## config.mk

```make
export PLATFORM = asap7
export DESIGN_NAME = instr_fetch_unit_flat
export DESIGN_NICKNAME = d
export VERILOG_FILES = /design/src/rtl/instr_fetch_unit_if.sv /design/src/rtl/instr_fetch_unit.sv /design/src/flat_wrapper.sv
export SDC_FILE = /design/constraint.sdc
export NUM_CORES = 1
export LEC_CHECK = 0
export ABC_CLOCK_PERIOD_IN_PS = 551
export BUFFER_PORTS_ARGS = -buffer_cell BUFx2_ASAP7_75t_R
export CAP_MARGIN = 0
export CORE_ASPECT_RATIO = 0.9
export CORE_MARGIN = 1
export CORE_UTILIZATION = 45
export CORNER = TC
export CTS_BUF_LIST = BUFx2_ASAP7_75t_R BUFx4_ASAP7_75t_R BUFx8_ASAP7_75t_R
export DETAILED_ROUTE_END_ITERATION = 10
export PLACE_DENSITY = 0.74
export SYNTH_ARGS = -nofsm -noshare
export SYNTH_HDL_FRONTEND = slang
export SYNTH_SLANG_ARGS = --single-unit
```

## constraint.sdc

```tcl
# times in ps, capacitances in fF
create_clock -name CLK -period 551 [get_ports CLK]
set_clock_uncertainty 15 [all_clocks]
set_input_delay 55.1 -clock CLK [delete_from_list [all_inputs] [get_ports CLK]]
set_output_delay 55.1 -clock CLK [all_outputs]
set_load 5 [all_outputs]
```

## src/rtl/instr_fetch_unit_if.sv

```systemverilog
// Fetch-side bundle: instruction memory address/data, execute redirect, and the
// decode-facing valid/ready head-of-buffer signals.
interface instr_fetch_unit_if;
  logic [31:0] PC;
  logic [31:0] Instr;
  logic        Redirect;
  logic [31:0] RedirectPC;
  logic        OutValid;
  logic        OutReady;
  logic [31:0] OutInstr;
  logic [31:0] OutPC;
  logic [31:0] OutPCPlus4;
  logic        MisalignErr;

  // The fetch unit itself drives the memory address and the decode head.
  modport master (
    output PC,
    input  Instr,
    input  Redirect,
    input  RedirectPC,
    output OutValid,
    input  OutReady,
    output OutInstr,
    output OutPC,
    output OutPCPlus4,
    output MisalignErr
  );

  modport slave (
    input  PC,
    output Instr,
    output Redirect,
    output RedirectPC,
    input  OutValid,
    output OutReady,
    input  OutInstr,
    input  OutPC,
    input  OutPCPlus4,
    input  MisalignErr
  );
endinterface

```

## src/rtl/instr_fetch_unit.sv

```systemverilog
// Fetch stage: owns the PC, captures {pc, instr} into a 2-entry buffer for decode,
// and flushes/reloads on redirect. Define FETCH_MISALIGN_CHECK_EN for misalign halt.
module instr_fetch_unit #(
  parameter logic [31:0] RESET_PC = 32'h0000_0000
) (
  input  logic               CLK,
  input  logic               RESETn,
  instr_fetch_unit_if.master bus
);

  typedef struct packed {
    logic [31:0] pc;
    logic [31:0] instr;
  } entry_t;

  entry_t      fifo_q [2];
  logic [31:0] pc_q,     pc_d;
  logic        wr_ptr_q, wr_ptr_d;
  logic        rd_ptr_q, rd_ptr_d;
  logic [1:0]  count_q,  count_d;

  logic        pop;
  logic        push;
  logic        halt;
  logic [31:0] redirect_target;
  entry_t      head;

`ifdef FETCH_MISALIGN_CHECK_EN
  typedef enum logic {
    MODE_RUN  = 1'b0,
    MODE_HALT = 1'b1
  } mode_e;

  mode_e mode_q,     mode_d;
  logic  misalign_q, misalign_d;
  logic  redirect_misaligned;

  assign redirect_misaligned = bus.Redirect && (bus.RedirectPC[1:0] != 2'b00);
  assign redirect_target     = bus.RedirectPC;
  assign halt                = (mode_q == MODE_HALT);
  assign bus.MisalignErr     = misalign_q;

  // Halt is entered on any misaligned redirect and left only through reset.
  always_comb begin
    mode_d     = mode_q;
    misalign_d = misalign_q;
    if (redirect_misaligned) begin
      mode_d     = MODE_HALT;
      misalign_d = 1'b1;
    end
  end
`else
  logic unused_redirect_low;

  assign unused_redirect_low = ^bus.RedirectPC[1:0];
  assign redirect_target     = {bus.RedirectPC[31:2], 2'b00};
  assign halt                = 1'b0;
  assign bus.MisalignErr     = 1'b0;
`endif

  assign pop  = (count_q != 2'd0) && bus.OutReady;
  // A full buffer may still accept a fetch when the head leaves in the same cycle.
  assign push = !bus.Redirect && ((count_q != 2'd2) || pop) && !halt;

  // NOTE: every variable assigned here gets a default first, so no latch is inferred.
  always_comb begin
    pc_d     = pc_q;
    wr_ptr_d = wr_ptr_q;
    rd_ptr_d = rd_ptr_q;
    count_d  = count_q;
    if (bus.Redirect) begin
      pc_d     = redirect_target;
      wr_ptr_d = 1'b0;
      rd_ptr_d = 1'b0;
      count_d  = 2'd0;
    end else begin
      if (push) begin
        pc_d     = pc_q + 32'd4;
        wr_ptr_d = ~wr_ptr_q;
      end
      if (pop) begin
        rd_ptr_d = ~rd_ptr_q;
      end
      unique case ({push, pop})
        2'b10:   count_d = count_q + 2'd1;
        2'b01:   count_d = count_q - 2'd1;
        default: count_d = count_q;
      endcase
    end
  end

  // NOTE: sequential state uses non-blocking assignments only.
  always_ff @(posedge CLK or negedge RESETn) begin
    if (!RESETn) begin
      pc_q     <= RESET_PC;
      wr_ptr_q <= 1'b0;
      rd_ptr_q <= 1'b0;
      count_q  <= 2'd0;
      // NOTE: the buffer storage is reset too, because the head is visible on the
      // outputs while empty and must read as zero rather than X after reset.
      for (int i = 0; i < 2; i++) begin
        fifo_q[i] <= '0;
      end
`ifdef FETCH_MISALIGN_CHECK_EN
      mode_q     <= MODE_RUN;
      misalign_q <= 1'b0;
`endif
    end else begin
      pc_q     <= pc_d;
      wr_ptr_q <= wr_ptr_d;
      rd_ptr_q <= rd_ptr_d;
      count_q  <= count_d;
      if (push) begin
        fifo_q[wr_ptr_q] <= '{pc: pc_q, instr: bus.Instr};
      end
`ifdef FETCH_MISALIGN_CHECK_EN
      mode_q     <= mode_d;
      misalign_q <= misalign_d;
`endif
    end
  end

  assign head           = fifo_q[rd_ptr_q];
  assign bus.PC         = pc_q;
  assign bus.OutValid   = (count_q != 2'd0);
  assign bus.OutInstr   = head.instr;
  assign bus.OutPC      = head.pc;
  assign bus.OutPCPlus4 = head.pc + 32'd4;

endmodule

```

## src/flat_wrapper.sv

```systemverilog
// flat-port wrapper written by rule: the top's interface ports become plain ports
module instr_fetch_unit_flat 
#(
  parameter logic [31:0] RESET_PC = 32'h0000_0000
)
  (CLK, RESETn, bus_PC, bus_Instr, bus_Redirect, bus_RedirectPC, bus_OutValid, bus_OutReady, bus_OutInstr, bus_OutPC, bus_OutPCPlus4, bus_MisalignErr);
  instr_fetch_unit_if bus_i ();
  input  logic CLK;
  input  logic RESETn;
  output wire logic [$bits(bus_i.PC)-1:0] bus_PC;
  input wire logic [$bits(bus_i.Instr)-1:0] bus_Instr;
  input wire logic [$bits(bus_i.Redirect)-1:0] bus_Redirect;
  input wire logic [$bits(bus_i.RedirectPC)-1:0] bus_RedirectPC;
  output wire logic [$bits(bus_i.OutValid)-1:0] bus_OutValid;
  input wire logic [$bits(bus_i.OutReady)-1:0] bus_OutReady;
  output wire logic [$bits(bus_i.OutInstr)-1:0] bus_OutInstr;
  output wire logic [$bits(bus_i.OutPC)-1:0] bus_OutPC;
  output wire logic [$bits(bus_i.OutPCPlus4)-1:0] bus_OutPCPlus4;
  output wire logic [$bits(bus_i.MisalignErr)-1:0] bus_MisalignErr;
  assign bus_PC = bus_i.PC;
  assign bus_i.Instr = bus_Instr;
  assign bus_i.Redirect = bus_Redirect;
  assign bus_i.RedirectPC = bus_RedirectPC;
  assign bus_OutValid = bus_i.OutValid;
  assign bus_i.OutReady = bus_OutReady;
  assign bus_OutInstr = bus_i.OutInstr;
  assign bus_OutPC = bus_i.OutPC;
  assign bus_OutPCPlus4 = bus_i.OutPCPlus4;
  assign bus_MisalignErr = bus_i.MisalignErr;
  instr_fetch_unit #(.RESET_PC(RESET_PC)) u_core (.CLK(CLK), .RESETn(RESETn), .bus(bus_i));
endmodule
```

## asap7_excerpts/config.mk

```make
# From asap7/config.mk (excerpt)
# The design's config.mk overrides what is set with ?=.
export DONT_USE_CELLS          = *x1p*_ASAP7* *xp*_ASAP7*
export DONT_USE_CELLS          += SDF* ICG*
export IO_PLACER_H             ?= M4
export IO_PLACER_V             ?= M5
export PLACE_DENSITY ?= 0.60
export MIN_ROUTING_LAYER       ?= M2
export MIN_CLK_ROUTING_LAYER   ?= M4
export MAX_ROUTING_LAYER       ?= M7
```

## asap7_excerpts/tech.lef

```lef
# From asap7/lef/asap7_tech_1x_201209.lef (excerpt)
LAYER M2
  TYPE ROUTING ;
  DIRECTION HORIZONTAL ;
  WIDTH 0.018 ;
  PITCH 0.045 0.036 ;
END M2
LAYER M3
  TYPE ROUTING ;
  DIRECTION VERTICAL ;
  PITCH 0.036 ;
  WIDTH 0.018 ;
END M3
LAYER M4
  TYPE ROUTING ;
  DIRECTION HORIZONTAL ;
  PITCH 0.048 ;
  WIDTH 0.024 ;
END M4
LAYER M5
  TYPE ROUTING ;
  DIRECTION VERTICAL ;
  PITCH 0.048 ;
  WIDTH 0.024 ;
END M5
LAYER M6
  TYPE ROUTING ;
  DIRECTION HORIZONTAL ;
  PITCH 0.064 ;
  WIDTH 0.032 ;
END M6
LAYER M7
  TYPE ROUTING ;
  DIRECTION VERTICAL ;
  PITCH 0.064 ;
  WIDTH 0.032 ;
  TYPE ROUTING ;
  DIRECTION VERTICAL ;
END M7
# From asap7/lef/asap7sc7p5t_28_R_1x_220121a.lef (excerpt)
SITE asap7sc7p5t
  CLASS CORE ;
  SIZE 0.054 BY 0.270 ;
END asap7sc7p5t
```

## asap7_excerpts/setRC.tcl

```tcl
# From asap7/setRC.tcl (excerpt)
# Resistance in kohm and capacitance in fF, per um of wire. Final timing uses extracted values instead.
set_layer_rc -layer M2 -resistance 4.62311E-02 -capacitance 1.84542E-01
set_layer_rc -layer M3 -resistance 3.63251E-02 -capacitance 1.53955E-01
set_layer_rc -layer M4 -resistance 2.03083E-02 -capacitance 1.89434E-01
set_layer_rc -layer M5 -resistance 1.93005E-02 -capacitance 1.71593E-01
set_layer_rc -layer M6 -resistance 1.18619E-02 -capacitance 1.76146E-01
set_layer_rc -layer M7 -resistance 1.25311E-02 -capacitance 1.47030E-01
set_wire_rc -signal -resistance 3.23151E-02 -capacitance 1.73323E-01
set_wire_rc -clock -resistance 5.13971E-02 -capacitance 1.44549E-01
```

## asap7_excerpts/cells.lib

```liberty
/* Parts of the Liberty data used for synthesis and timing (excerpt, values as in the source).
   Cells: for some kinds of gate, the type with the most instances after synthesis of run 1. It also
   covers part of the worst setup path after layout of run 1. Some of that path's arcs have their
   delay table, with only the index points near the path's slews and loads. Where several tables fit
   an arc's edges, the slowest sets its delay; tables that set no delay on this path are left out.
   Units and nominal conditions, the same in each file, are given once. Other cells, attributes and
   tables are omitted. */
/* asap7/lib/NLDM/asap7sc7p5t_INVBUF_RVT_TT_nldm_220122.lib.gz */
library (asap7sc7p5t_INVBUF_RVT_TT_nldm_211120) {
  delay_model : table_lookup;
  capacitive_load_unit (1,ff);
  leakage_power_unit : "1pW";
  time_unit : "1ps";
  voltage_unit : "1V";
  nom_temperature : 25;
  nom_voltage : 0.7;
  operating_conditions (PVT_0P7V_25C) {
    process : 1;
    temperature : 25;
    voltage : 0.7;
  }
  lu_table_template (delay_template_7x7_x1) {
    variable_1 : input_net_transition;
    variable_2 : total_output_net_capacitance;
  }
  cell (BUFx3_ASAP7_75t_R) {
    area : 0.08748;
    pin (Y) {
      direction : output;
      function : "A";
      timing () {
        related_pin : "A";
        timing_sense : positive_unate;
        timing_type : combinational;
        cell_fall (delay_template_7x7_x1) {
          index_1 ("20, 40");
          index_2 ("2.88, 5.76");
          values ( \
            "24.2364, 27.9728", \
            "30.5576, 34.4179" \
          );
        }
      }
    }
    pin (A) {
      direction : input;
      capacitance : 0.62959;
      rise_capacitance : 0.62959;
      fall_capacitance : 0.629566;
    }
  }
  cell (INVx1_ASAP7_75t_R) {
    area : 0.04374;
    leakage_power () {
      value : 51.1588;
    }
    pin (Y) {
      direction : output;
      function : "!A";
    }
    pin (A) {
      direction : input;
      capacitance : 0.619928;
      rise_capacitance : 0.619928;
      fall_capacitance : 0.619647;
    }
  }
}
/* asap7/lib/NLDM/asap7sc7p5t_OA_RVT_TT_nldm_211120.lib.gz */
library (asap7sc7p5t_OA_RVT_TT_nldm_211120) {
  lu_table_template (delay_template_7x7_x1) {
    variable_1 : input_net_transition;
    variable_2 : total_output_net_capacitance;
  }
  cell (OA21x2_ASAP7_75t_R) {
    area : 0.10206;
    leakage_power () {
      value : 177.822;
    }
    pin (Y) {
      direction : output;
      function : "(A1 * B) + (A2 * B)";
      timing () {
        related_pin : "B";
        timing_sense : positive_unate;
        timing_type : combinational;
        when : "(A1 * !A2)";
        cell_rise (delay_template_7x7_x1) {
          index_1 ("10, 20, 40");
          index_2 ("2.88, 5.76, 11.52");
          values ( \
            "26.6196, 33.0126, 44.8115", \
            "28.9025, 35.2839, 47.0827", \
            "33.0099, 39.4472, 51.2875" \
          );
        }
      }
    }
    pin (A1) {
      direction : input;
      capacitance : 0.554684;
      rise_capacitance : 0.547145;
      fall_capacitance : 0.554684;
    }
    pin (A2) {
      direction : input;
      capacitance : 0.584891;
      rise_capacitance : 0.583924;
      fall_capacitance : 0.584891;
    }
    pin (B) {
      direction : input;
      capacitance : 0.572654;
      rise_capacitance : 0.572654;
      fall_capacitance : 0.565111;
    }
  }
}
/* asap7/lib/NLDM/asap7sc7p5t_SEQ_RVT_TT_nldm_220123.lib */
library (asap7sc7p5t_SEQ_RVT_TT_nldm_220123) {
  cell (DFFASRHQNx1_ASAP7_75t_R) {
    area : 0.37908;
    leakage_power () {
      value : 288.555;
    }
    pin (QN) {
      direction : output;
      function : "IQN";
    }
    pin (CLK) {
      direction : input;
      capacitance : 0.462899;
      rise_capacitance : 0.462899;
      fall_capacitance : 0.461096;
    }
    pin (D) {
      direction : input;
      capacitance : 0.561679;
      rise_capacitance : 0.561679;
      fall_capacitance : 0.558755;
    }
    pin (RESETN) {
      direction : input;
      capacitance : 0.73979;
      rise_capacitance : 0.73979;
      fall_capacitance : 0.737324;
    }
    pin (SETN) {
      direction : input;
      capacitance : 1.07945;
      rise_capacitance : 1.07724;
      fall_capacitance : 1.07945;
    }
    ff (IQN,IQNN) {
      clear : "!SETN";
      clocked_on : "CLK";
      next_state : "!D";
      preset : "!RESETN";
    }
  }
}
/* asap7/lib/NLDM/asap7sc7p5t_SIMPLE_RVT_TT_nldm_211120.lib.gz */
library (asap7sc7p5t_SIMPLE_RVT_TT_nldm_211120) {
  lu_table_template (delay_template_7x7_x1) {
    variable_1 : input_net_transition;
    variable_2 : total_output_net_capacitance;
  }
  cell (AND4x1_ASAP7_75t_R) {
    area : 0.10206;
    pin (Y) {
      direction : output;
      function : "(A * B * C * D)";
      timing () {
        related_pin : "D";
        timing_sense : positive_unate;
        timing_type : combinational;
        cell_rise (delay_template_7x7_x1) {
          index_1 ("10, 20, 40, 80");
          index_2 ("1.44, 2.88");
          values ( \
            "34.6569, 41.6379", \
            "36.2086, 43.1849", \
            "38.8643, 45.865", \
            "42.8539, 50.0161" \
          );
        }
      }
    }
    pin (A) {
      direction : input;
      capacitance : 0.59462;
      rise_capacitance : 0.593463;
      fall_capacitance : 0.59462;
    }
    pin (B) {
      direction : input;
      capacitance : 0.552521;
      rise_capacitance : 0.552521;
      fall_capacitance : 0.541169;
    }
    pin (C) {
      direction : input;
      capacitance : 0.549304;
      rise_capacitance : 0.549304;
      fall_capacitance : 0.53609;
    }
    pin (D) {
      direction : input;
      capacitance : 0.567779;
      rise_capacitance : 0.567779;
      fall_capacitance : 0.554802;
    }
  }
  cell (NAND2x1_ASAP7_75t_R) {
    area : 0.08748;
    leakage_power () {
      value : 91.2355;
    }
    pin (Y) {
      direction : output;
      function : "(!A) + (!B)";
      timing () {
        related_pin : "A";
        timing_sense : negative_unate;
        timing_type : combinational;
        cell_rise (delay_template_7x7_x1) {
          index_1 ("20, 40, 80");
          index_2 ("0.72, 1.44");
          values ( \
            "15.7507, 18.7545", \
            "21.3315, 25.3203", \
            "29.1912, 34.8475" \
          );
        }
      }
    }
    pin (A) {
      direction : input;
      capacitance : 0.990183;
      rise_capacitance : 0.990183;
      fall_capacitance : 0.953971;
    }
    pin (B) {
      direction : input;
      capacitance : 0.990331;
      rise_capacitance : 0.988843;
      fall_capacitance : 0.990331;
    }
  }
  cell (XOR2x2_ASAP7_75t_R) {
    area : 0.16038;
    pin (Y) {
      direction : output;
      function : "(A * !B) + (!A * B)";
      timing () {
        related_pin : "B";
        timing_sense : negative_unate;
        timing_type : combinational;
        when : "A";
        cell_fall (delay_template_7x7_x1) {
          index_1 ("20, 40, 80");
          index_2 ("1.44, 2.88");
          values ( \
            "29.9044, 32.8951", \
            "33.2331, 36.2239", \
            "37.781, 40.801" \
          );
        }
      }
    }
    pin (A) {
      direction : input;
      capacitance : 0.920837;
      rise_capacitance : 0.839147;
      fall_capacitance : 0.920837;
    }
    pin (B) {
      direction : input;
      capacitance : 0.972031;
      rise_capacitance : 0.972031;
      fall_capacitance : 0.964337;
    }
  }
}
```

== Word-level counts from Yosys, hierarchy flattened ==
Cells that the tools add are included.
W data, S select, Z words.

* Memory bits (writable): 0
* Word-level logic and storage cells: 45
* Flip-flop bits (word level): 164
* Output and inout bits: 130
* Memories kept: 0
* Latch bits: 0
* Input port bits: 68
* Memory bits (read-only): 0

* Mux-type cells: 14
* Bitwise operators: 4
* Shifts and indexed selects: 0
* $lt $le $gt $ge: 3
* Reductions and logical operators: 9
* Divide/modulo/power cells: 0
* Multipliers: 0
* $add $sub $neg: 4
* Eq/ne operators: 3

{| class="wikitable"
|+ Operators by type and width
! kind !! number
|-
| $mux W64 || 4
|-
| $bwmux W128 || 1
|-
| $add A32 B3 Y32 const B || 2
|-
| $demux W64 S1 || 1
|-
| $mux W32 || 2
|-
| $reduce_bool A2 Y1 || 3
|-
| $ge A2 B2 Y1 const B || 2
|-
| $mux W1 || 4
|-
| $not A1 Y2 || 2
|-
| $pmux W2 S2 || 1
|-
| $logic_and A1 B1 Y1 || 3
|-
| $reduce_bool A3 Y1 || 1
|-
| $add A2 B1 Y2 const B || 1
|-
| $eq A2 B1 Y1 const B || 1
|-
| $eq A2 B2 Y1 const B || 1
|-
| $lt A2 B1 Y1 const B || 1
|-
| $mux W2 || 1
|-
| $ne A2 B2 Y1 const B || 1
|-
| $not A1 Y1 || 2
|-
| $sub A2 B1 Y2 const B || 1
|-
| $logic_not A1 Y1 || 1
|-
| $logic_or A1 B1 Y1 || 1
|}

== Logic depth before layout (Yosys ltp) ==
Gate-level depths: netlist of run 1.

* Word-level depth: 7
* Depth in mapped cells: 9
* Mapped depth without buffers: 7

== Least setup slack after synthesis of run 1 ==
OpenSTA, ideal clock, no wires.

* Path type: reg-to-output
* From: reg u_core.rd_ptr_q
* To: out bus_OutPCPlus4[29]
* Setup slack: 135.0 ps
* Cell stages (with the launch flop): 10
* Arrival time: 345.9 ps
* Cell sequence: DFFASRHQNx1 -> BUFx3 -> NAND2x1 -> OA21x2 -> BUFx3 -> AND4x1 -> AND3x1 -> BUFx3 -> AND3x1 -> XNOR2x2

* Word-level cells in the longest chain between the ends: 5

{| class="wikitable"
|+ RTL lines
! item !! line !! text
|-
| start, declared || instr_fetch_unit.sv:19 || <nowiki>logic rd_ptr_q, rd_ptr_d;</nowiki>
|-
| start signal, assigned || instr_fetch_unit.sv:111 || <nowiki>rd_ptr_q <= rd_ptr_d;</nowiki>
|-
| $not A1 Y2 (implied by the code) || instr_fetch_unit.sv:123 || <nowiki>assign head = fifo_q[rd_ptr_q];</nowiki>
|-
| $mux W64 (implied by the code) (3 in series) || instr_fetch_unit.sv:123 ||
|-
| net bus_OutPC[5] || flat_wrapper.sv:17 || <nowiki>output wire logic [$bits(bus_i.OutPC)-1:0] bus_OutPC;</nowiki>
|-
| $add A32 B3 Y32 || instr_fetch_unit.sv:128 || <nowiki>assign bus.OutPCPlus4 = head.pc + 32'd4;</nowiki>
|-
| end, declared || flat_wrapper.sv:18 || <nowiki>output wire logic [$bits(bus_i.OutPCPlus4)-1:0] bus_OutPCPlus4;</nowiki>
|}

The timed path passes the listed nets, and every way through them passes these cells. The select of a mux whose other input is x is not followed.

== Worst setup path after layout of run 1 ==
* From: reg u_core.rd_ptr_q
* To: out bus_OutPCPlus4[31]

* Word-level cells in the longest chain between the ends: 5

{| class="wikitable"
|+ RTL lines
! item !! line
|-
| $not A1 Y2 (implied by the code) || instr_fetch_unit.sv:123
|-
| $mux W64 (implied by the code) (3 in series) || instr_fetch_unit.sv:123
|-
| $add A32 B3 Y32 || instr_fetch_unit.sv:128
|}

Every way passes these cells. The select of a mux whose other input is x is not followed.

== Cells and area after synthesis of run 1, for the excerpt's cell types ==
{| class="wikitable"
|+ Instances and area
! library cell !! number !! total area (µm²)
|-
| DFFASRHQNx1 || 158 || 59.895
|-
| OA21x2 || 127 || 12.962
|-
| INVx1 || 105 || 4.593
|-
| NAND2x1 || 104 || 9.098
|-
| XOR2x2 || 14 || 2.245
|-
| AND4x1 || 6 || 0.612
|-
| BUFx3 || 6 || 0.525
|-
| types not in the excerpt (24) || 422 || 39.308
|-
| total || 942 || 129.237
|}

== Slew, load and delay along the final worst setup path of run 1 ==
Extracted parasitics: loads include the wires, and delays are computed at the effective capacitance, not at the whole load.

* Path type: reg-to-output
* Launch clock arrival: 77.6 ps

{| class="wikitable"
|+ Arcs
! library cell !! pins !! edges !! wire delay to the input (ps) !! input slew (ps) !! output load (fF) !! arc delay (ps) !! output arrival (ps)
|-
| DFFASRHQNx1 || CLK->QN || rise->fall || 0.0 || 18.4 || 2.83 || 71.4 || 148.9
|-
| BUFx3 || A->Y || fall->fall || 0.1 || 38.0 || 4.30 || 31.7 || 180.7
|-
| BUFx8 || A->Y || fall->fall || 0.3 || 15.6 || 50.26 || 46.2 || 227.2
|-
| NAND2x1 || A->Y || fall->rise || 6.1 || 59.9 || 0.71 || 25.1 || 258.4
|-
| OA21x2 || B->Y || rise->rise || 0.1 || 24.5 || 3.22 || 30.4 || 288.9
|-
| AND3x1 || B->Y || rise->rise || 0.3 || 21.2 || 1.42 || 30.2 || 319.3
|-
| AND4x2 || D->Y || rise->rise || 0.2 || 19.0 || 5.34 || 49.1 || 368.6
|-
| AND4x1 || D->Y || rise->rise || 0.9 || 35.2 || 1.54 || 38.6 || 408.1
|-
| XOR2x2 || B->Y || rise->fall || 0.3 || 22.2 || 0.61 || 28.5 || 436.9
|-
| BUFx2 || A->Y || fall->fall || 0.0 || 9.0 || 5.19 || 26.7 || 463.6
|}

* Arrival time: 464.3 ps
* Required time: 480.9 ps
* Setup slack: 16.6 ps

==> results of run 1 <==
[cells in the final DEF (no fill, tap or decap), types with 9 or more instances in the layout]
cell,Yosys,layout
AND2x2,59,59
TIEHIx1,1,158
OR4x1,18,18
BUFx2,68,308
OR3x1,14,14
BUFx8,0,17
AND3x1,22,21
AOI21x1,9,9
NOR2x1,47,47
DFFASRHQNx1,158,158
OAI21x1,15,15
INVx1,105,105
XNOR2x2,19,19
BUFx3,6,10
AO21x1,95,95
XOR2x2,14,14
OA21x2,127,127
NAND2x1,104,104
OR2x2,29,29
[worst paths after layout]
check	to	depth (start not counted)	slack (ps)
hold reg to reg	u_core.fifo_q[111]	2	56
setup reg to reg	u_core.fifo_q[50]	7	138
setup / recovery	bus_OutPCPlus4[31]	9	17
hold / removal	u_core.fifo_q[16]	3	8
min in group CLK	u_core.bus.PC[6]	5	9
max in group asynchronous	u_core.fifo_q[34]	4	347
[worst reg2reg max path, delay by kind of cell (launching register included)]
kind                   cells  stage delay (ps)
AO/OA/AOI/OAI              1               22
buffers and inverters      3              140
flip-flops                 1               77
AND/OR/NAND/NOR            3              140
[metal layers]
layer | track usage, % | up-vias | share of wire [%]
M7 | 0 | - | 0
M1 | - | 3730 | -
M3 | 18.8 | 653 | 47
M2 | 24.3 | 5417 | 38
M4 | 2.43 | 129 | 12
M5 | 2.46 | 0 | 3.7
M6 | 0 | 0 | 0
[per-stage QoR]
stage	setup slack [ps]	hold WS, ps	instances	total power, W
3_5_place_dp	63.7	55.8	1349	0.000935
5_1_grt	0.544	5.13	1502	0.00125
4_1_cts	9.04	0.517	1498	0.00121
6_report	16.6	8.20	1502	0.00121
2_1_floorplan	135	18.9	1105	0.000832
3_3_place_gp	64.8	55.8	1349	0.000931
[cell usage after synthesis (2+ instances only)]
library cell and count:
AO22x1 2, XNOR2x2 19, AO21x1 95, INVx1 105
XOR2x2 14, NAND2x1 104, DFFASRHQNx1 158, OAI21x1 15
NOR3x1 3, OR3x1 14, OA21x2 127, AND3x1 22
NOR2x1 47, OA211x2 2, BUFx2 68, AO32x1 5
AOI21x1 9, AND4x1 6, AND2x2 59, BUFx3 6
OR5x1 6, OR2x2 29, OR4x1 18, AOI211x1 2
[registers in the layout, indices dropped and copies added (netlist names)]
signal,count
u_core.count_q,2
u_core.bus.PC,30
u_core.fifo_q,124
u_core.rd_ptr_q,1
u_core.wr_ptr_q,1
[power by group through the flow]
stage / Combinational [W] / Clock, W / Sequential [W]
after floorplan: 0.000405 / 0 / 0.000427
after global placement: 0.000499 / 0 / 0.000432
after detailed placement: 0.000502 / 0 / 0.000433
after CTS: 0.000517 / 0.000268 / 0.000426
after global routing: 0.000538 / 0.000278 / 0.000430
final: 0.000517 / 0.000265 / 0.000426
[layout make-up]
class | count | area (µm²) | share of cell area, %
repair buffers | 322 | 24.0 | 14.7
flip-flops and latches | 158 | 59.9 | 36.6
multi-input cells | 602 | 59.2 | 36.1
tie cells | 165 | 7.22 | 4.41
clock buffers | 18 | 2.97 | 1.82
clock inverters | 14 | 2.36 | 1.44
well taps | 118 | 3.44 | 2.10
inverters | 105 | 4.59 | 2.81
[logic make-up after synthesis]
logic type	share of synthesized area (%)
other	0.0677
XOR/XNOR	4.23
AO/OA/AOI/OAI	19.8
buffers and inverters	7.91
flip-flops	46.3
AND/OR/NAND/NOR	21.6
[repair_timing]
action / 4_1_cts / 5_1_grt
hold endpoints to repair: 127 / 6
gates resized for setup: 1 / 3
endpoints found under the setup margin: 7 / 2
setup buffers: 1 / 0
pin swaps: 0 / 0
hold buffers: 116 / 4
==> impl_results.md, run 1 <==
- WP buf/inv: 3
- First-pass GRT wire length: 4490 µm
- # setup viols final: 0
- Finished Cell Area: 164 µm²
- DRT iter0 DRCs: 206
- Die area: 359 µm²
- Clock insertion delay at the later pin of the skew report: 81 ps
- Slew margin rel.: 25.2%
- CTS sink cnt: 158
- Crit. End Element: primary output
- Internal power: 0.000728 W
- Top FF cell, synth: DFFASRHQNx1
- Max-cap violations: 0
- Max-slew violation count: 0
- Grt total ovfl: 0
- Crit path from: u_core.rd_ptr_q
- Area after DPL: 149 µm²
- Comb pwr share: 42.8%
- Chip Width: 19.9 µm
- Yosys top cell area share: 46.3%
- Drt total wl: 2870 µm
- Synth top area cells: DFFASRHQNx1 (46%), OA21x2 (10%), NAND2x1 (7.0%), AO21x1 (6.4%), AND2x2 (4.0%)
- Family with the most delay on the worst path: simple AND/OR/NAND/NOR gates
- Antenna cells: 0
- Site Rows: 59
- Run status: finished clean
- CTS H-Tree Depth: 4
- Clock Root Buffer: BUFx4
- Gr usage total: 9.72%
- Inserted Clock Buffers: 17
- Starting density of the core: 45.5%
- Leakage power: 109 nW
- Asr flop ratio synth: 100%
- Cell taking the most area after synthesis: DFFASRHQNx1
- Chip height: 18.1 µm
- Detailed placer's ending HPWL: 2020 µm
- Synthesized flop and latch total: 158
- Peak VDD IR: 2.35 mV
- Critical Path RT: 481 ps
- Post-synthesis cell count: 942
- CTS tree: done
- Mapped cell area: 129 µm²
- Clk buf depth: 2
- Post-layout min period: 534 ps
- Peak Freq: 1870 MHz
- Seq/Total Area, Yosys: 46.3%
- Endpoints failing hold: 0
- Vias post-DR: 9,929
- HP Class: input pin to asynchronous set/reset pin
- Number of library cell types mapped by synthesis: 31
- Worst Max-Slew Pin Slew: 240 ps
- DRT antenna net count: 0
- Reg2reg start: u_core.count_q[1]
- Share of layout cells above drive strength 1: 43.9%
- Area delta synth->final: 26.6%
- Sequential fraction of design power: 35.3%
- CP Max Fanout: 57
- GP Congestion: 0.563
- Clock transition at the registers of the reported paths: 21 ps
- Avg Inst Size Synth: 0.137 µm²
- Critical path class: flop to primary output
- I/O Pins: 198
- DR WL M4: 347 µm
- Unrepaired setup endpoints after global routing: false
- Core footprint: 284 µm²
- Worst path cell trace: BUFx3 > BUFx8 > NAND2x1 > OA21x2 > AND3x1 > AND4x2 > AND4x1 > XOR2x2 > BUFx2
- WL per Instance: 1.91 µm
- Critical Path Max Stage Delay: 71 ps
- Setup TNS: 0 ps
- Max stage delay cell, worst path: DFFASRHQNx1
- Setup crit start kind: flop
- Clock network power share: 22.0%
- Layout fillers: 1,568
- M3 WL post-DR: 1340 µm
- Pwr/cell area: 7380 nW/µm²
- Layout Nets: 1,439
- Synth warnings: 1
- Vias in the first global route: 9,120
- Tcrit/Tclk final: 97.0%
- Pin count of the biggest net entering global routing: 85
- DRT M2 WL: 1080 µm
- Avg Vias per Cell: 6.61
- Residual DRC: 0
- I/O Buffers: 188
- Drt pass-1 iters: 4
- P_sw: 0.000480 W
- Switch share: 39.7%
- WP data arrival: 464 ps
- Post-layout util: 57.7%
Note: power is estimated with default switching activity, not from simulation.
==> inputs of run 2 (changes only) <==
--- a/config.mk
+++ b/config.mk
@@ -12,9 +12,9 @@
 export CORE_MARGIN = 1
 export CORE_UTILIZATION = 45
 export CORNER = TC
-export CTS_BUF_LIST = BUFx2_ASAP7_75t_R BUFx4_ASAP7_75t_R BUFx8_ASAP7_75t_R
 export DETAILED_ROUTE_END_ITERATION = 10
 export PLACE_DENSITY = 0.74
+export REMOVE_ABC_BUFFERS = 1
 export SYNTH_ARGS = -nofsm -noshare
 export SYNTH_HDL_FRONTEND = slang
 export SYNTH_SLANG_ARGS = --single-unit
==> run 2 against run 1 <==
- clock-buffer cell count rose by 1
- final cell count barely moved
- critical endpoint is now bus_OutPCPlus4[20]
- sequential share of layout area is 0.095 points higher
- critical path depth decreased by 1
- largest cell class unchanged
- first-iteration DRC count is 46% higher
==> impl_results.md, run 2 (same netlist as run 1, synthesis figures left out) <==
- Peak VDD IR: 2.59 mV (+10%)
- Share of layout cells above drive strength 1: 44.0% (+0.18 points)
- Biggest register: u_core.fifo_q
- Starting density of the core: 45.5% (unchanged)
- Clock Root Buffer: BUFx4
- WL per Instance: 1.88 µm (-1.7%)
- Cell Count, Final, Fillers Out: 1,503 (+0.067%)
- DRT antenna net count: 0 (unchanged)
- Inserted Clock Buffers: 17 (unchanged)
- Worst Max-Slew Pin Slew: 202 ps (-37.1 ps)
- Pre-CTS setup slack: 58.5 ps (-5.23 ps)
- # setup viols final: 0 (unchanged)
- CTS H-Tree Depth: 4 (unchanged)
- Avg Vias per Cell: 6.52 (-1.4%)
- Core footprint: 284 µm² (unchanged)
- Hold Path Origin: bus_OutReady
- Layout Nets: 1,441 (+0.14%)
- Unrepaired setup endpoints after global routing: false
- Placed cells: 1,348 (-0.074%)
- Run status: finished clean
- Die area: 359 µm² (unchanged)
- WP data arrival: 464 ps (about the same)
- Clock transition at the registers of the reported paths: 17 ps (-4 ps)
- Antenna cells: 0 (unchanged)
- Area after DPL: 149 µm² (about the same)
- Commonest non-fill, non-tap cells in the layout: BUFx2 (313), DFFASRHQNx1 (158), TIEHIx1 (158)
- I/O Buffers: 188 (unchanged)
- Gr usage total: 9.72% (about the same)
- Layout fillers: 1,535 (-2.1%)
- Grt total ovfl: 0 (unchanged)
- CP Max Fanout: 38 (-33%)
- Slew margin rel.: 36.7% (+12 points)
- Crit. End Element: primary output
- Post-layout min period: 534 ps (-0.164 ps)
- Finished Cell Area: 163 µm² (-0.26%)
- Drt pass-1 iters: 4 (unchanged)
- Fin Hold WS: 4.81 ps (-3.39 ps)
- Worst r2r path cells: 7 (unchanged)
- R2r setup slk: 138 ps (about the same)
- Max-slew violation count: 0 (unchanged)
- Site Rows: 59 (unchanged)
- Max-cap violations: 0 (unchanged)
- Vias post-DR: 9,795 (-1.3%)
- Chip Width: 19.9 µm (unchanged)
- Area delta synth->final: 26.3%
- Vias in the first global route: 9,144 (+0.26%)
- GP Congestion: 0.527 (-6.3%)
- Min-Delay Endpoint: u_core.count_q[1]
- Clock insertion delay at the later pin of the skew report: 85 ps (+5 ps)
- I/O Pins: 198 (unchanged)
- DRT iter0 DRCs: 300 (+46%)
- Setup Buffers After CTS: 0 (-1)
- Residual DRC: 0 (unchanged)
- Detailed placer's ending HPWL: 1950 µm (-3.5%)
- Pin count of the biggest net entering global routing: 91 (+7.1%)
- Critical Path RT: 481 ps (about the same)
- Endpoints failing hold: 0 (unchanged)
- Largest register FFs: 124 (unchanged)
- CTS tree: done
- Setup crit start kind: flop
- Reg2reg end: u_core.bus.PC[28]
- Drt total wl: 2820 µm (-1.7%)
- Commonest non-fill, non-tap cell in the layout: BUFx2
- CTS sink cnt: 158 (unchanged)
- Reg2reg start: u_core.bus.PC[3]
- HP Class: input pin to flop
- Crit path from: u_core.rd_ptr_q
- Peak Freq: 1870 MHz (about the same)
- Setup ws final: 16.8 ps (+0.164 ps)
- First-pass GRT wire length: 4480 µm (-0.22%)
- Chip height: 18.1 µm (unchanged)
- Hold Path Cell Cnt: 4
- Leakage power: 110 nW (+0.93%)
- Pwr/cell area: 7490 nW/µm² (+1.4%)
- Critical path class: flop to primary output
- Tcrit/Tclk final: 97.0% (about the same)
- Clk buf depth: 2 (unchanged)
==> run 2: cell type report <==
class                           count  area [µm²]  share of cell area (%)
Clock buffer                       19        3.51                    2.15
Clock inverter                     12        1.11                   0.679
Inverter                          105        4.59                    2.81
Multi-Input combinational cell    602        59.2                    36.3
Sequential cell                   158        59.9                    36.7
Tap cell                          118        3.44                    2.11
Tie cell                          165        7.22                    4.42
Timing Repair Buffer              324        24.3                    14.9
==> run 2: layer usage <==
metal / vias up / global-route usage (%) / wire length (µm)
M4: 125 / 2.70 / 275
M5: 0 / 2.61 / 98
M7: - / 0 / 0
M2: 5327 / 22.0 / 1030
M6: 0 / 0 / 0
M3: 611 / 20.3 / 1420
M1: 3732 / - / -
==> run 2: worst max path at each step <==
stage | end
detailed placement | bus_OutPCPlus4[29]
finish | bus_OutPCPlus4[20]
floorplan | bus_OutPCPlus4[29]
CTS | bus_OutPCPlus4[20]
global placement | bus_OutPCPlus4[29]
global route | bus_OutPCPlus4[29]
==> run 2: critical path, stage by stage (launching register included) <==
cell and delay [ps]:
DFFASRHQNx1 72, BUFx10 42, NOR3x1 23, AO32x2 46
AND4x2 51, AND5x1 51, AND4x1 37, OA21x2 23
BUFx2 26
==> run 2: repair_timing <==
action | 4_1_cts | 5_1_grt
hold buffers | 121 | 3
pin swaps | 0 | 0
resized for setup | 2 | 7
endpoints found under the setup margin | 10 | 8
hold endpoints to repair | 164 | 3
==> run 2: power breakdown <==
part	total (W)	leakage (nW)	internal, W	switching [W]
registers	0.000427	28.0	0.000377	0.0000502
clock network	0.000280	6.50	0.000142	0.000138
logic	0.000515	75.8	0.000233	0.000282
==> run 2: per-stage QoR <==
step	setup TNS [ps]	util [%]	power (W)
after global routing	0	57.5	0.00126
after detailed placement	0	52.6	0.000933
final	0	57.5	0.00122
after global placement	0	52.6	0.000929
after CTS	0	57.4	0.00123
after floorplan	-17279	-	0.000820
==> inputs of run 3 (changes only) <==
--- a/config.mk
+++ b/config.mk
@@ -5,7 +5,7 @@
 export SDC_FILE = /design/constraint.sdc
 export NUM_CORES = 1
 export LEC_CHECK = 0
-export ABC_CLOCK_PERIOD_IN_PS = 551
+export ABC_CLOCK_PERIOD_IN_PS = 580
 export BUFFER_PORTS_ARGS = -buffer_cell BUFx2_ASAP7_75t_R
 export CAP_MARGIN = 0
 export CORE_ASPECT_RATIO = 0.9
==> constraint.sdc (replaced) <==
# times in ps, capacitances in fF
create_clock -name CLK -period 580 [get_ports CLK]
set_clock_uncertainty 15 [all_clocks]
set_input_delay 58 -clock CLK [delete_from_list [all_inputs] [get_ports CLK]]
set_output_delay 58 -clock CLK [all_outputs]
set_load 5 [all_outputs]
==> run 3 against run 2 <==
- non-clock buffer count shrank 9
- register-to-register slack better by 42 ps
- sequential power is 5.2% lower
- global-route usage is 0.34 points lower
- final cell count down 0.53%
- wire length decreased by 2.6%
- first-iteration DRC count is 14% lower
- core utilization decreased by 0.20 points
- worst hold slack barely moved
- highest routed layer unchanged
- worst setup slack better by 1.4 ps
- clock-buffer cell count is 3 higher
- combinational power shrank 5.6%
==> impl_results.md, run 3 (same netlist as run 1, synthesis figures left out) <==
- Run status: finished clean
- Chip height: 18.1 µm (unchanged)
- Max-cap violations: 0 (unchanged)
- Area delta synth->final: 25.9%
- Pin count of the biggest net entering global routing: 76 (-16%)
- Die area: 359 µm² (unchanged)
- Slew margin rel.: 19.1% (-18 points)
- Unrepaired setup endpoints after global routing: false
- Clock insertion delay at the later pin of the skew report: 84 ps (about the same)
- Clock Root Buffer: BUFx4
- Clk buf depth: 2 (unchanged)
- Share of layout cells above drive strength 1: 43.6% (-0.47 points)
- WP buf/inv: 3 (+1)
- CTS sink cnt: 158 (unchanged)
- Grt total ovfl: 0 (unchanged)
- Tcrit/Tclk final: 96.9%
- Starting density of the core: 45.5% (unchanged)
- Drt total wl: 2750 µm (-2.6%)
- Worst path most repeated cell: AND3x1
- Leakage power: 109 nW (-1.1%)
- WP data arrival: 489 ps (+25 ps)
- Site Rows: 59 (unchanged)
- Area after DPL: 149 µm² (-0.21%)
- Max stage delay cell, worst path: DFFASRHQNx1
- CP Max Fanout: 41 (+7.9%)
- Clock transition at the registers of the reported paths: 17 ps (about the same)
- I/O Buffers: 188 (unchanged)
- Pre-CTS setup slack: 76.9 ps (+18.5 ps)
- Setup Buffers After CTS: 0 (unchanged)
- Peak Freq: 1780 MHz
- # setup viols final: 0 (unchanged)
- Critical Path Max Stage Delay: 65 ps (-7 ps)
- CTS tree: done
- Finished Cell Area: 163 µm² (-0.35%)
- Family with the most delay on the worst path: simple AND/OR/NAND/NOR gates
- Core footprint: 284 µm² (unchanged)
- Inserted Clock Buffers: 17 (unchanged)
- Detailed placer's ending HPWL: 1930 µm (-1.1%)
- Biggest register: u_core.fifo_q
- Drt pass-1 iters: 4 (unchanged)
- Commonest non-fill, non-tap cell in the layout: BUFx2
- DRT antenna net count: 0 (unchanged)
- Gr usage total: 9.38% (-0.34 points)
- CTS H-Tree Depth: 4 (unchanged)
- DRT iter0 DRCs: 257 (-14%)
- Peak VDD IR: 2.40 mV (-7.3%)
- Placed cells: 1,347 (-0.074%)
- Vias in the first global route: 8,764 (-4.2%)
- Cell Count, Final, Fillers Out: 1,495 (-0.53%)
- Setup ws final: 18.2 ps (+1.42 ps)
- I/O Pins: 198 (unchanged)
- WL per Instance: 1.84 µm (-2.0%)
- HP Class: input pin to asynchronous set/reset pin
- Critical Path RT: 507 ps (+26 ps)
- Commonest non-fill, non-tap cells in the layout: BUFx2 (306), DFFASRHQNx1 (158), TIEHIx1 (158)
- Residual DRC: 0 (unchanged)
- Largest register FFs: 124 (unchanged)
- Pwr/cell area: 7200 nW/µm² (-3.9%)
- Antenna cells: 0 (unchanged)
- Post-layout min period: 562 ps
- Max-slew violation count: 0 (unchanged)
- Critical path class: flop to primary output
- First-pass GRT wire length: 4310 µm (-3.9%)
- Chip Width: 19.9 µm (unchanged)
- Worst Max-Slew Pin Slew: 259 ps (+56.4 ps)
- GP Congestion: 0.531 (+0.74%)
- Layout Nets: 1,432 (-0.62%)
- Endpoints failing hold: 0 (unchanged)
- Worst path cell trace: BUFx6f > BUFx4f > NAND2x1 > OA21x2 > AND3x1 > AND4x1 > AND3x1 > XNOR2x2 > BUFx2
- Setup crit start kind: flop
- Vias post-DR: 9,662 (-1.4%)
- Crit. End Element: primary output
- Avg Vias per Cell: 6.46 (-0.83%)
- Overall power: 0.00117 W (-4.2%)
-- run 3: changes by cell type in the layout (fill, tap and decap cells not counted), sizes merged --
cell / before / now
BUF: 343 / 337
INV: 117 / 114
CKINVDC: 0 / 1
-- run 3: final cells by class --
class | count | area [µm²]
Sequential cell | 158 | 59.9
Clock inverter | 10 | 1.18
Tap cell | 118 | 3.44
Clock buffer | 22 | 3.97
Timing Repair Buffer | 315 | 23.3
Fill cell | 1556 | 121
Inverter | 105 | 4.61
Multi-Input combinational cell | 602 | 59.0
Tie cell | 165 | 7.22
-- run 3: worst min-delay path: cells and delay by family --
family | cells | cell delay [ps]
buf+inv | 3 | 87
-- run 3: power breakdown --
| part | total (W) | switching, W | internal, W | leakage [nW] |
|---|---|---|---|---|
| Sequential | 0.000405 | 0.0000472 | 0.000358 | 28.0 |
| Combinational | 0.000486 | 0.000267 | 0.000219 | 74.2 |
| Clock | 0.000279 | 0.000131 | 0.000148 | 6.97 |
| Total | 0.00117 | 0.000445 | 0.000726 | 109 |
-- run 3: per-layer routing --
layer / wire (µm) / vias to the layer above / share of wire (%) / track usage, %
M6: 0 / 0 / 0 / 0
M4: 273 / 121 / 9.9 / 2.73
M3: 1390 / 557 / 50 / 19.7
M2: 992 / 5268 / 36 / 21.1
M7: 0 / - / 0 / 0
M5: 96 / 0 / 3.5 / 2.39
M1: - / 3716 / - / -
-- run 3: through the flow --
| step | utilization (%) | TNS [ps] | hold slack (ps) |
|---|---|---|---|
| 2_1_floorplan | - | -14849 | 21.8 |
| 3_3_place_gp | 52.5 | 0 | 54.9 |
| 6_report | 57.3 | 0 | 4.76 |
| 4_1_cts | 57.3 | 0 | 1.46 |
| 3_5_place_dp | 52.5 | 0 | 54.8 |
| 5_1_grt | 57.3 | 0 | 4.05 |
-- run 3: final timing paths --
check / start / endpoint / slack (ps) / cells after the start
max in group asynchronous: RESETn / u_core.fifo_q[83] / 367 / 4
min in group CLK: bus_OutReady / u_core.count_q[1] / 10 / 4
hold / removal: RESETn / u_core.fifo_q[2] / 5 / 3
setup reg to reg: u_core.bus.PC[3] / u_core.bus.PC[31] / 180 / 6
setup / recovery: u_core.rd_ptr_q / bus_OutPCPlus4[29] / 18 / 9
hold reg to reg: u_core.fifo_q[111] / u_core.fifo_q[111] / 55 / 2
-- run 3: repair_timing --
action / 4_1_cts / 5_1_grt
pin swaps: 0 / 0
setup endpoints to repair: 6 / 7
resized for setup: 1 / 5
hold buffers: 115 / 1
hold endpoints to repair: 120 / 5
cloned: 0 / 0
